[config.mk]
export PLATFORM = ihp-sg13g2
export DESIGN_NAME = mem_arbiter
export DESIGN_NICKNAME = d
export VERILOG_FILES = /design/src/rtl/mem_arb_pkg.sv /design/src/rtl/mem_arbiter_rr_pick2.sv /design/src/rtl/mem_arbiter.sv
export SDC_FILE = /design/constraint.sdc
export NUM_CORES = 1
export LEC_CHECK = 0
export BUFFER_PORTS_ARGS = -buffer_cell sg13g2_buf_2
export CORE_MARGIN = 20
export CORE_UTILIZATION = 48
export CTS_CLUSTER_SIZE = 4
export DETAILED_ROUTE_END_ITERATION = 8
export GPL_TIMING_DRIVEN = 1
export PLACE_DENSITY_LB_ADDON = 0.1
export SYNTH_ARGS = -nofsm -noshare
export SYNTH_HDL_FRONTEND = slang
export SYNTH_SLANG_ARGS = --single-unit
[constraint.sdc]
create_clock -name clock -period 1.3 [get_ports clock]
set_clock_uncertainty 0.05 [all_clocks]
set_input_delay 0 -clock clock [delete_from_list [all_inputs] [get_ports clock]]
set_output_delay 0 -clock clock [all_outputs]
set_load 0.03 [all_outputs]
[src/rtl/mem_arb_pkg.sv]
// Shared definitions for the two-port memory arbiter: request field layout
// and FSM state encoding.
package mem_arb_pkg;

  localparam int REQ_WIDTH = 25;
  localparam int RW_BIT    = 24;
  localparam int DATA_MSB  = 23;
  localparam int DATA_LSB  = 16;
  localparam int ADDR_MSB  = 15;
  localparam int ADDR_LSB  = 0;

  typedef enum logic [1:0] {
    IDLE  = 2'd0,
    ISSUE = 2'd1,
    DONE  = 2'd2
  } arb_state_t;

endpackage

[src/rtl/mem_arbiter_rr_pick2.sv]
// Two-way round-robin selector, purely combinational.
module rr_pick2 (
  input  logic [1:0] pending,
  input  logic       last_grant,
  input  logic       fixed_priority,
  output logic       winner
);

  // A lone requester wins outright; a tie goes to whoever was not served
  // last, or always to requester 0 when fixed priority is selected.
  always_comb begin
    winner = 1'b0;
    case (pending)
      2'b10:   winner = 1'b1;
      2'b11:   winner = fixed_priority ? 1'b0 : ~last_grant;
      default: winner = 1'b0;
    endcase
  end

endmodule

[src/rtl/mem_arbiter.sv]
// Shares one backing-memory port between two caches. One transaction at a
// time; four-phase handshake on both the requester and memory sides.
// Optional snoop invalidate broadcast: define MEM_ARB_SNOOP_INVALIDATE_EN.
module mem_arbiter
  import mem_arb_pkg::*;
#(
  parameter int ADDR_WIDTH     = 16,
  parameter int DATA_WIDTH     = 8,
  parameter int LINE_WIDTH     = 16,
  parameter int FIXED_PRIORITY = 0
) (
  input  logic                         clock,
  input  logic                         reset,
  input  logic [DATA_WIDTH+ADDR_WIDTH:0] req0_request,
  input  logic                         req0_request_ready,
  output logic [LINE_WIDTH-1:0]        req0_response,
  output logic                         req0_response_ready,
  input  logic [DATA_WIDTH+ADDR_WIDTH:0] req1_request,
  input  logic                         req1_request_ready,
  output logic [LINE_WIDTH-1:0]        req1_response,
  output logic                         req1_response_ready,
  output logic [DATA_WIDTH+ADDR_WIDTH:0] memory_request,
  output logic                         memory_request_ready,
  input  logic [LINE_WIDTH-1:0]        memory_response,
  input  logic                         memory_response_ready,
  output logic [ADDR_WIDTH-1:0]        inv0_address,
  output logic                         inv0_valid,
  output logic [ADDR_WIDTH-1:0]        inv1_address,
  output logic                         inv1_valid,
  output logic                         grant,
  output logic                         busy
);

  localparam int RW_POS = DATA_WIDTH + ADDR_WIDTH;

  arb_state_t                state;
  logic                      last_grant;
  logic                      winner;
  logic [1:0]                pending;
  logic [RW_POS:0]           sel_req;
  logic [RW_POS:0]           req_q;
  logic                      owner_req_rdy;

  assign pending       = {req1_request_ready, req0_request_ready};
  assign sel_req       = winner ? req1_request : req0_request;
  assign owner_req_rdy = grant ? req1_request_ready : req0_request_ready;

  rr_pick2 u_pick (
    .pending        (pending),
    .last_grant     (last_grant),
    .fixed_priority (FIXED_PRIORITY != 0),
    .winner         (winner)
  );

  // Transaction FSM: pick an owner, hold its request to memory until memory
  // answers, then hold the response until both sides have released.
  always_ff @(posedge clock) begin
    if (!reset) begin
      state                <= IDLE;
      last_grant           <= 1'b1;
      grant                <= 1'b1;
      req_q                <= '0;
      memory_request_ready <= 1'b0;
      req0_response        <= '0;
      req0_response_ready  <= 1'b0;
      req1_response        <= '0;
      req1_response_ready  <= 1'b0;
    end else begin
      case (state)
        IDLE: begin
          if (|pending) begin
            req_q                <= sel_req;
            grant                <= winner;
            memory_request_ready <= 1'b1;
            state                <= ISSUE;
          end
        end
        ISSUE: begin
          if (memory_response_ready) begin
            memory_request_ready <= 1'b0;
            if (grant) begin
              req1_response       <= memory_response;
              req1_response_ready <= 1'b1;
            end else begin
              req0_response       <= memory_response;
              req0_response_ready <= 1'b1;
            end
            state <= DONE;
          end
        end
        DONE: begin
          if (!owner_req_rdy && !memory_response_ready) begin
            req0_response_ready <= 1'b0;
            req1_response_ready <= 1'b0;
            last_grant          <= grant;
            state               <= IDLE;
          end
        end
        default: state <= IDLE;
      endcase
    end
  end

  assign memory_request = req_q;
  assign busy           = (state != IDLE);

`ifdef MEM_ARB_SNOOP_INVALIDATE_EN
  // As a write is issued, strobe the other cache once with its address; the
  // address stays put until the next strobe to that cache.
  always_ff @(posedge clock) begin
    if (!reset) begin
      inv0_valid   <= 1'b0;
      inv1_valid   <= 1'b0;
      inv0_address <= '0;
      inv1_address <= '0;
    end else begin
      inv0_valid <= 1'b0;
      inv1_valid <= 1'b0;
      if (state == IDLE && |pending && sel_req[RW_POS]) begin
        if (winner) begin
          inv0_valid   <= 1'b1;
          inv0_address <= sel_req[ADDR_WIDTH-1:0];
        end else begin
          inv1_valid   <= 1'b1;
          inv1_address <= sel_req[ADDR_WIDTH-1:0];
        end
      end
    end
  end
`else
  assign inv0_valid   = 1'b0;
  assign inv1_valid   = 1'b0;
  assign inv0_address = '0;
  assign inv1_address = '0;
`endif

endmodule

# --- Word level (Yosys, flattened, before mapping) ---
# Index checks and enable logic that the tools add are counted.
# W data, S select, Z words.
totals:
  regBits: 64
  elab_cells: 53
classes:
  n_eq_ne: 9
  muxes: 17
  bitwise_logic: 2
  n_reduce_logical: 16
op_table:
  columns: ["op", "count"]
  rows:
  - ["$mux W25", 1]
  - ["$reduce_and A3 Y1", 4]
  - ["$ne A2 B2 Y1 const B", 5]
  - ["$mux W1", 8]
  - ["$pmux W1 S2", 4]
  - ["$reduce_and A4 Y1", 2]
  - ["$eq A2 B2 Y1 const B", 3]
  - ["$mux W2", 3]
  - ["$pmux W2 S3", 1]
  - ["$reduce_bool A2 Y1", 3]
  - ["$reduce_and A2 Y1", 2]
  - ["$eq A2 B1 Y1 const B", 1]
  - ["$logic_not A1 Y1", 2]
  - ["$logic_not A2 Y1", 1]
  - ["$not A1 Y1", 2]
  - ["$reduce_or A2 Y1", 1]
  - ["$logic_and A1 B1 Y1", 1]

# --- Longest topological paths before layout ---
# Gate-level depths: netlist of run 1.
logic_depth:
  ltp_word: 5
  mapped_depth: 6

# --- Modules after synthesis ---
# From an unflattened synthesis of run 1, not the netlist that was laid out.
unflattened:
  cells_unflattened: 355
  area_unflattened_um2: 6045.6
modules_own_cells:
  columns: ["mod", "n_inst", "cells_per_inst", "area_per_inst_um2", "seq_area_each_um2"]
  rows:
  - ["mem_arbiter", 1, 353, 6027.4, 3135.3]
  - ["rr_pick2", 1, 2, 18.1, 0.0]

# --- Worst setup path before layout of run 1 ---
# No wires, ideal clock.
synth_timing:
  kind: "reg-to-reg"
  startpoint: "reg state[0]"
  endpoint: "reg req_q[10], in the netlist memory_request[10]"
  setup_time_ns: 0.124
  arrival_ns: 0.862
  required_time_ns: 1.126
  path_slack_ns: 0.264
  path_stages_with_launch: 7
  period_less_slack_ns: 1.036
  path_cell_list: "dfrbpq_1 nor2_1 inv_1 nor2_2 buf_8 o21ai_1 a21oi_1"
synth_via:
  elab_chain_len: 2
synth_lines:
  columns: ["item", "line_no", "rtl"]
  rows:
  - ["start: declaration", "mem_arbiter.sv:36", "arb_state_t state;"]
  - ["start signal: assignment", "mem_arbiter.sv:59", "state <= IDLE;"]
  - ["start signal: assignment", "mem_arbiter.sv:75", "state <= ISSUE;"]
  - ["start signal: assignment", "mem_arbiter.sv:88", "state <= DONE;"]
  - ["$logic_not A2 Y1", "mem_arbiter.sv:69", "case (state)"]
  - ["$reduce_and A2 Y1 (no source line)", null, null]
  - ["end signal: assignment", "mem_arbiter.sv:72", "req_q <= sel_req;"]
  - ["end: declaration", "mem_arbiter.sv:41", "logic [RW_POS:0] req_q;"]
# No other way between the ends.
# A chain may end at the register's enable or synchronous reset.

# --- Worst setup path after layout of run 1 ---
layout_timing:
  startpoint: "reg state[0]"
  endpoint: "reg req_q[5], in the netlist memory_request[5]"
# The elaborated chain is that of the path after synthesis.

==> results.toml, run 1 <==
[run_status]
status = "complete, but fails checks"
violations = "fanout limit"

[routing]
via_per_inst = 5.12
drt_iter0_drc = 239
drc = 0
vias = 3366
wl_per_cell_um = 25.0
drt_pass1_iterations = 4
ant_nets = 0
drt_wl_total_um = 16400

[grt]
antenna_found_initial = 0
grt_max_degree = 17
grt_pass1_vias = 3373
grt_util_all_layers_pct = 9.87
overflow = 0
grt_pass1_wl_um = 23900

[yosys]
synth_flop_cell = "dfrbpq_1"
netlist_instances = 356
netlist.area_leader.share_pct = 54.2
syn_area_um2 = 5780
yosysWarnings = 1
ys_seq_area_share_pct = 54.2
ys_ff_latch = 64
syn_avg_cell_area_um2 = 16.2
yosys-top-cells-count = "64 x dfrbpq_1, 60 x nand2_1, 60 x o21ai_1"
synth.most_common_cell = "dfrbpq_1"
synthDistinctLibCells = 22
synth_top_area_cell = "dfrbpq_1"
synth.area.top_cells = "dfrbpq_1 54%, o21ai_1 9.4%, a21oi_1 8.0%, nand2_1 7.5%, buf_1 5.5%"

[floorplan]
taps = 0
die_w_um = 150
rows = 28
core_um2 = 11600
die_area_um2 = 22400
initial_core_util_pct = 49.9
die_y_um = 150
io_pins = 167

[critical_path]
cp_max_fo = 8
cp_data_arrival_time_ps = 1370
cp_common_cell = "a21oi_1"
path_class = "flip-flop to flip-flop"
startpoint_type = "flip-flop"
critical_path.max_stage_delay_ps = 260
crit_chain = "nor2_1 > nand2b_1 > buf_1 > a21oi_1 > a21oi_1"
cp-end-kind = "flip-flop"
reg2reg_slack_ps = 80
worst_path_max_delay_cell = "nand2b_1"
crit_buf_inv = 1
cp_top_family = "simple AND/OR/NAND/NOR gates"
crit_required_ps = 1440

[power]
ir_drop_mv = 6.83
finalPower_mw = 5.18
power_leakage_nw = 241
powerDensity_nw_per_um2 = 581

[timing]
hold_viol = 0
fmax_mhz = 819
finalSetupViolations = 0
fin_crit_ps = 1220
worst_pin_slew_ps = 243
maxSlewHeadroom_pct = 90.3
hold_slack_ps = 38.9
drv_fanout = 1
rsz0062_at_grt = "no"
drv_slew = 0
setup_tns_ps = 0
period_share_pct = 94.0

[cts]
clock_sinks = 64
post_cts_resized = 0
cts_buffers = 17
clk_latency_ps = 320
h-tree-depth = 4
cts_tree = "done"
cts-root-buf = "buf_4"
clk_path_buf_depth = 2
clk_pin_slew_ps = 30

[worst_hold_path]
hp-class = "input pin to flip-flop"

[finish]
final_cells = 657
n_fill_cell = 488
area_growth_pct = 54.3
finalNetCount = 730
fin_util_pct = 77.1
num_antenna_cells = 0
drive_gt1_share_pct = 24.2

[place]
dp.cells = 569
gp_congestion = 0.579
dp_hpwl_um = 11300
place.port_buffers = 132

[job]
cap_violations = 0
==> power by group <==
| part | switching [mW] | internal [mW] |
|---|---|---|
| Sequential | 0.0543 | 2.83 |
| Clock | 0.527 | 0.924 |
| Combinational | 0.500 | 0.342 |
| Total | 1.08 | 4.10 |
==> worst paths after layout <==
| kind | from | to | cells past startpoint |
|---|---|---|---|
| max | state[0] | memory_request[5] | 5 |
| min reg2reg | req0_response[4] | req0_response[4] | 2 |
| max reg2reg | state[0] | memory_request[5] | 5 |
| min | req0_request_ready | last_grant | 5 |
==> cells in the final DEF (no fill, tap or decap), drive strengths merged <==
| master | count |
|---|---|
| a21oi | 51 |
| a22oi | 1 |
| and2 | 3 |
| buf | 197 |
| dfrbpq | 64 |
| dlygate4sd3 | 69 |
| inv | 2 |
| mux2 | 1 |
| nand2 | 60 |
| nand2b | 5 |
| nand3 | 33 |
| nand3b | 1 |
| nor2 | 9 |
| nor2b | 1 |
| nor3 | 1 |
| o21ai | 60 |
| or4 | 1 |
| tiehi | 64 |
| tielo | 34 |
==> layout make-up <==
cell class,count,area (um^2),share of cell area [%]
timing repair buffer,249,2710,30.4
sequential,64,3140,35.1
inverter,2,10.9,0.122
tie,98,711,7.97
multi-input combinational,227,1960,22.0
clock buffer,17,392,4.39
==> worst min-delay path: stages <==
cell and delay (ps):
buf_2 60, mux2_1 110, nor3_1 60, nand2b_1 80
nand3_1 40
==> registers in the layout, summed over array words and instances, names as in the netlist <==
register	flops
grant	1
last_grant	1
memory_request	25
req0_response	16
req1_response	16
req0_response_ready	1
req1_response_ready	1
memory_request_ready	1
state	2
==> routing by layer <==
layer / vias to the layer above / wire length (um) / global-route usage [%]
Metal1: 1735 / - / -
Metal2: 1508 / 8650 / 26.5
Metal3: 121 / 6850 / 14.2
Metal4: 2 / 927 / 0.314
Metal5: - / 0 / 0
==> per-stage QoR <==
step	worst slack (ps)	area [um^2]
5_1_grt	17.6	8930
3_3_place_gp	178	7380
4_1_cts	106	8900
6_report	78.6	8930
3_5_place_dp	115	7380
2_1_floorplan	264	6480
==> cells by family after synthesis <==
group	count (synthesis)	synth area share, %
buf+inv	63	11.6
flops	64	54.2
mux	1	0.314
other cells	2	0.251
compound gates	112	17.6
simple gates	114	16.1
==> timing repair <==
action / CTS / global route
setup buffers: 0 / 2
hold endpoints to repair: 63 / 0
hold buffers: 69 / 0
endpoints found under the setup margin: 0 / 2
Note: power is estimated with default switching activity, not from simulation.
==> inputs of run 2 (changes only) <==
--- a/config.mk
+++ b/config.mk
@@ -12,6 +12,7 @@
 export DETAILED_ROUTE_END_ITERATION = 8
 export GPL_TIMING_DRIVEN = 1
 export PLACE_DENSITY_LB_ADDON = 0.1
+export SETUP_SLACK_MARGIN = 0.1
 export SYNTH_ARGS = -nofsm -noshare
 export SYNTH_HDL_FRONTEND = slang
 export SYNTH_SLANG_ARGS = --single-unit
==> results.toml, run 2 (synthesis gave the netlist of run 1 again) <==
[run_status]
status = "complete, but fails checks"
violations = "fanout limit"

[finish]
n_fill_cell = 485
final_cells = 658
finalNetCount = 731
final_cell_mix = "137 x buf_2, 69 x dlygate4sd3_1, 64 x dfrbpq_1, 64 x tiehi"
num_antenna_cells = 0
area_growth_pct = 54.5
fin_util_pct = 77.2
largest_register_ffs = 25
drive_gt1_share_pct = 24.5
final_common_cell = "buf_2"

[grt]
grt_pass1_vias = 3373
grt_util_all_layers_pct = 9.87
antenna_found_initial = 0
grt_max_degree = 17
grt_pass1_wl_um = 23900
overflow = 0

[timing]
period_share_pct = 88.4
hold_viol = 0
worst_pin_slew_ps = 215
finalSetupViolations = 0
setup_tns_ps = 0
maxSlewHeadroom_pct = 91.4
drv_fanout = 1
drv_slew = 0
fmax_mhz = 870
rsz0062_at_grt = "no"
fin_crit_ps = 1150

[critical_path]
crit_required_ps = 1440
cp_max_fo = 8
startpoint_type = "flip-flop"
path_class = "flip-flop to flip-flop"
critical_path.max_stage_delay_ps = 200
cp_data_arrival_time_ps = 1290
worst_path_max_delay_cell = "dfrbpq_1"
cp-end-kind = "flip-flop"
cp_common_cell = "a21oi_1"
crit_chain = "nor2_1 > nand2b_2 > buf_1 > a21oi_1 > a21oi_1"

[place]
dp_hpwl_um = 11300
place.port_buffers = 132
dp.cells = 569
gp_congestion = 0.579

[floorplan]
die_area_um2 = 22400
initial_core_util_pct = 49.9
taps = 0
rows = 28
io_pins = 167
die_y_um = 150
core_um2 = 11600
die_w_um = 150

[cts]
cts_tree = "done"
cts_buffers = 17
cts-root-buf = "buf_4"
clk_latency_ps = 320
clk_pin_slew_ps = 30
h-tree-depth = 4
clk_path_buf_depth = 2
clock_sinks = 64

[routing]
drt_pass1_iterations = 6
drt_wl_total_um = 16400
wl_metal2_um = 8640
wl_per_cell_um = 25.0
wl_metal4_um = 955
via_per_inst = 5.17
drc = 0
drt_iter0_drc = 241
vias = 3403
ant_nets = 0
wl_metal3_um = 6840

[power]
powerDensity_nw_per_um2 = 580
power_leakage_nw = 241
ir_drop_mv = 6.82

[worst_hold_path]
hp-class = "input pin to flip-flop"

[job]
cap_violations = 0
run 2: cell count changes in the layout (fill, tap and decap cells not counted), sizes merged:
cell | previous run | this run
buf | 197 | 198
run 2: routing by layer:
metal / share of wire (%) / vias to the layer above / global-route usage (%)
Metal1: - / 1735 / -
Metal4: 5.8 / 0 / 0.314
Metal3: 42 / 143 / 14.2
Metal2: 53 / 1525 / 26.5
Metal5: 0 / - / 0
run 2: power breakdown:
part           switching, mW  internal, mW  total, mW
sequential            0.0548          2.83       2.89
clock                  0.525         0.924       1.45
combinational          0.502         0.344      0.846
total                   1.08          4.10       5.18
run 2: repair_timing:
item | in CTS | in global routing
hold buffers | 69 | 0
gates resized for setup | 0 | 2
endpoints found under the hold margin | 63 | 0
setup buffers | 0 | 3
setup endpoints to repair | 0 | 38
run 2: layout make-up:
type,instances,area [um^2],area share (%)
flip-flops and latches,64,3140,35.1
repair buffers,250,2720,30.4
multi-input cells,227,1970,22.0
tie cells,98,711,7.96
clock buffers,17,392,4.38
inverters,2,10.9,0.122
run 2: worst max-delay path: cells and delay by family, from the launching register on:
kind	cells	cell delay, ps
simple gates	2	350
buf+inv	1	180
flops	1	200
compound gates	2	230
run 2: through the flow:
stage	instance area [um^2]	hold slack (ps)	setup WS, ps	power [mW]
global route	8940	53.1	101	5.36
finish	8940	40.6	151	5.18
global placement	7380	118	178	3.58
detailed placement	7380	120	115	3.59
floorplan	6480	48.8	264	3.37
CTS	8900	29.1	106	5.17
run 2: final timing paths:
path	start	end	slack, ps	cells after the start
min	req0_request_ready	last_grant	40	5
max reg2reg	state[0]	memory_request[5]	150	5
max	state[0]	memory_request[5]	150	5
min reg2reg	req0_response[4]	req0_response[4]	240	2
==> inputs of run 3 (changes only) <==
--- a/config.mk
+++ b/config.mk
@@ -5,9 +5,11 @@
 export SDC_FILE = /design/constraint.sdc
 export NUM_CORES = 1
 export LEC_CHECK = 0
+export ABC_AREA = 1
 export BUFFER_PORTS_ARGS = -buffer_cell sg13g2_buf_2
 export CORE_MARGIN = 20
-export CORE_UTILIZATION = 48
+export CORE_UTILIZATION = 49
+export CTS_CLUSTER_DIAMETER = 200
 export CTS_CLUSTER_SIZE = 4
 export DETAILED_ROUTE_END_ITERATION = 8
 export GPL_TIMING_DRIVEN = 1
==> results.toml, run 3 <==
[finish]
final_common_cell = "buf_2"
finalNetCount = 753
final_cell_mix = "141 x buf_2, 70 x dlygate4sd3_1, 64 x dfrbpq_1, 64 x tiehi, 52 x nor2_1"
drive_gt1_share_pct = 34.1
area_growth_pct = 54.2
num_antenna_cells = 0
n_fill_cell = 464
largest_register_ffs = 25

[timing]
fin_crit_ps = 1150
period_share_pct = 88.4
drv_slew = 0
maxSlewHeadroom_pct = 90.5
worst_pin_slew_ps = 238
hold_viol = 0
finalSetupViolations = 0
setup_tns_ps = 0
layout_setup_ws_ps = 150
drv_fanout = 1
rsz0062_at_grt = "no"
fmax_mhz = 870

[critical_path]
cp_data_arrival_time_ps = 1300
crit_chain = "nand2_1 > nand2_2 > buf_2 > nor2b_1 > nor3_1 > dlygate4sd3_1 > nor2_1"
cp_top_family = "buffers and inverters"
cp-end-kind = "flip-flop"
startpoint_type = "flip-flop"
critical_path.max_stage_delay_ps = 390
cp_max_fo = 6
crit_required_ps = 1450
crit_buf_inv = 2
path_class = "flip-flop to flip-flop"
worst_path_max_delay_cell = "dlygate4sd3_1"

[yosys]
synth_top_area_cell = "dfrbpq_1"
synth.most_common_cell = "dfrbpq_1"
synthDistinctLibCells = 21
netlist_instances = 380
synth.area.top_cells = "dfrbpq_1 52%, nor2_2 7.5%, nor2b_1 7.5%, nor2_1 6.2%, nor3_1 5.5%"
syn_avg_cell_area_um2 = 16.0
netlist.area_leader.share_pct = 51.7
synth_flop_cell = "dfrbpq_1"
ys_seq_area_share_pct = 51.7
ys_ff_latch = 64
yosysWarnings = 1
yosys-top-cells-count = "64 x dfrbpq_1, 52 x nor2_1, 50 x nor2b_1"
syn_area_um2 = 6070

[place]
gp_congestion = 0.563
dp_hpwl_um = 11500
place.port_buffers = 132
place_ws_ps = 168

[grt]
grt_pass1_wl_um = 24900
antenna_found_initial = 0
grt_pass1_vias = 3484
grt_max_degree = 17
overflow = 0
grt_util_all_layers_pct = 9.82

[cts]
cts_tree = "done"
clk_latency_ps = 320
clk_path_buf_depth = 2
clock_sinks = 64
cts_buffers = 17
cts-root-buf = "buf_4"
clk_pin_slew_ps = 30
h-tree-depth = 4

[routing]
drt_iter0_drc = 211
wl_per_cell_um = 24.3
via_per_inst = 4.92
drt_wl_total_um = 16500
vias = 3346
top_layer = "Metal4"
wl_metal2_um = 9330
drt_pass1_iterations = 4
drc = 0
wl_metal3_um = 6620
ant_nets = 0
wl_metal4_um = 585

[run_status]
violations = "fanout limit"
status = "complete, but fails checks"

[power]
ir_drop_mv = 9.07
power_frac_comb_pct = 18.0
power_leakage_nw = 231
p_int_mw = 4.19
power.switching_mw = 1.14
sw_frac_of_total_pct = 21.4
seqPwrFrac_pct = 54.8
power_frac_clock_pct = 27.3
powerDensity_nw_per_um2 = 570
finalPower_mw = 5.34

[job]
cap_violations = 0

[floorplan]
die_y_um = 151
taps = 0
die_w_um = 151
rows = 28
io_pins = 167
die_area_um2 = 22900
core_um2 = 11700
initial_core_util_pct = 51.7

[worst_hold_path]
hp-class = "input pin to flip-flop"
## run 3: kinds of logic after synthesis
logic type,share of synthesized area [%]
buffers and inverters,8.73
DFF,51.7
other,0.239
AOI/OAI and AO/OA,5.08
and+or+nand+nor,34.3
## run 3: power by group through the flow
stage                     registers [mW]  clock network [mW]  logic, mW
after floorplan                     3.08                   0      0.397
after global placement              2.94                   0      0.786
after detailed placement            2.95                   0      0.796
after CTS                           2.92                1.47      0.929
after global routing                2.94                1.55       1.03
final                               2.92                1.45      0.959
## run 3: cell type report
class | instances | area [um^2] | share of cell area [%]
Timing Repair Buffer | 240 | 2650 | 28.4
Clock buffer | 17 | 392 | 4.19
Tie cell | 98 | 711 | 7.60
Sequential cell | 64 | 3140 | 33.5
Inverter | 11 | 76.2 | 0.814
Multi-Input combinational cell | 250 | 2390 | 25.5
## run 3: repair_timing
item / in CTS / in global routing
hold buffers: 70 / 0
resized for setup: 0 / 4
setup buffers: 0 / 4
setup endpoints to repair: 0 / 11
endpoints found under the hold margin: 62 / 0
## run 3: worst paths after layout
check                      startpoint                  end  slack, ps  depth (start not counted)
setup reg to reg           last_grant    memory_request[1]        150                          7
hold reg to reg   req1_response_ready  req1_response_ready        250                          2
setup / recovery           last_grant    memory_request[1]        150                          7
hold / removal    memory_response[14]    req1_response[14]        190                          4
## run 3: worst reg2reg max path: stages (launching register included)
cell and delay [ps]:
dfrbpq_1 180, nand2_1 40, nand2_2 100, buf_2 110, nor2b_1 60, nor3_1 40
dlygate4sd3_1 390, nor2_1 60
## run 3: per-stage QoR
step / utilization [%] / hold WS [ps] / instance area, um^2 / instances
finish: 79.7 / 188 / 9360 / 680
floorplan: - / 63.0 / 6770 / 476
detailed placement: 66.3 / 144 / 7780 / 589
global placement: 66.3 / 143 / 7780 / 589
CTS: 79.4 / 176 / 9320 / 676
global route: 79.7 / 169 / 9360 / 680
## run 3: layer usage
layer	global-route usage [%]	vias up
Metal1	-	1748
Metal4	0.178	0
Metal2	27.0	1509
Metal5	0	-
Metal3	13.8	89
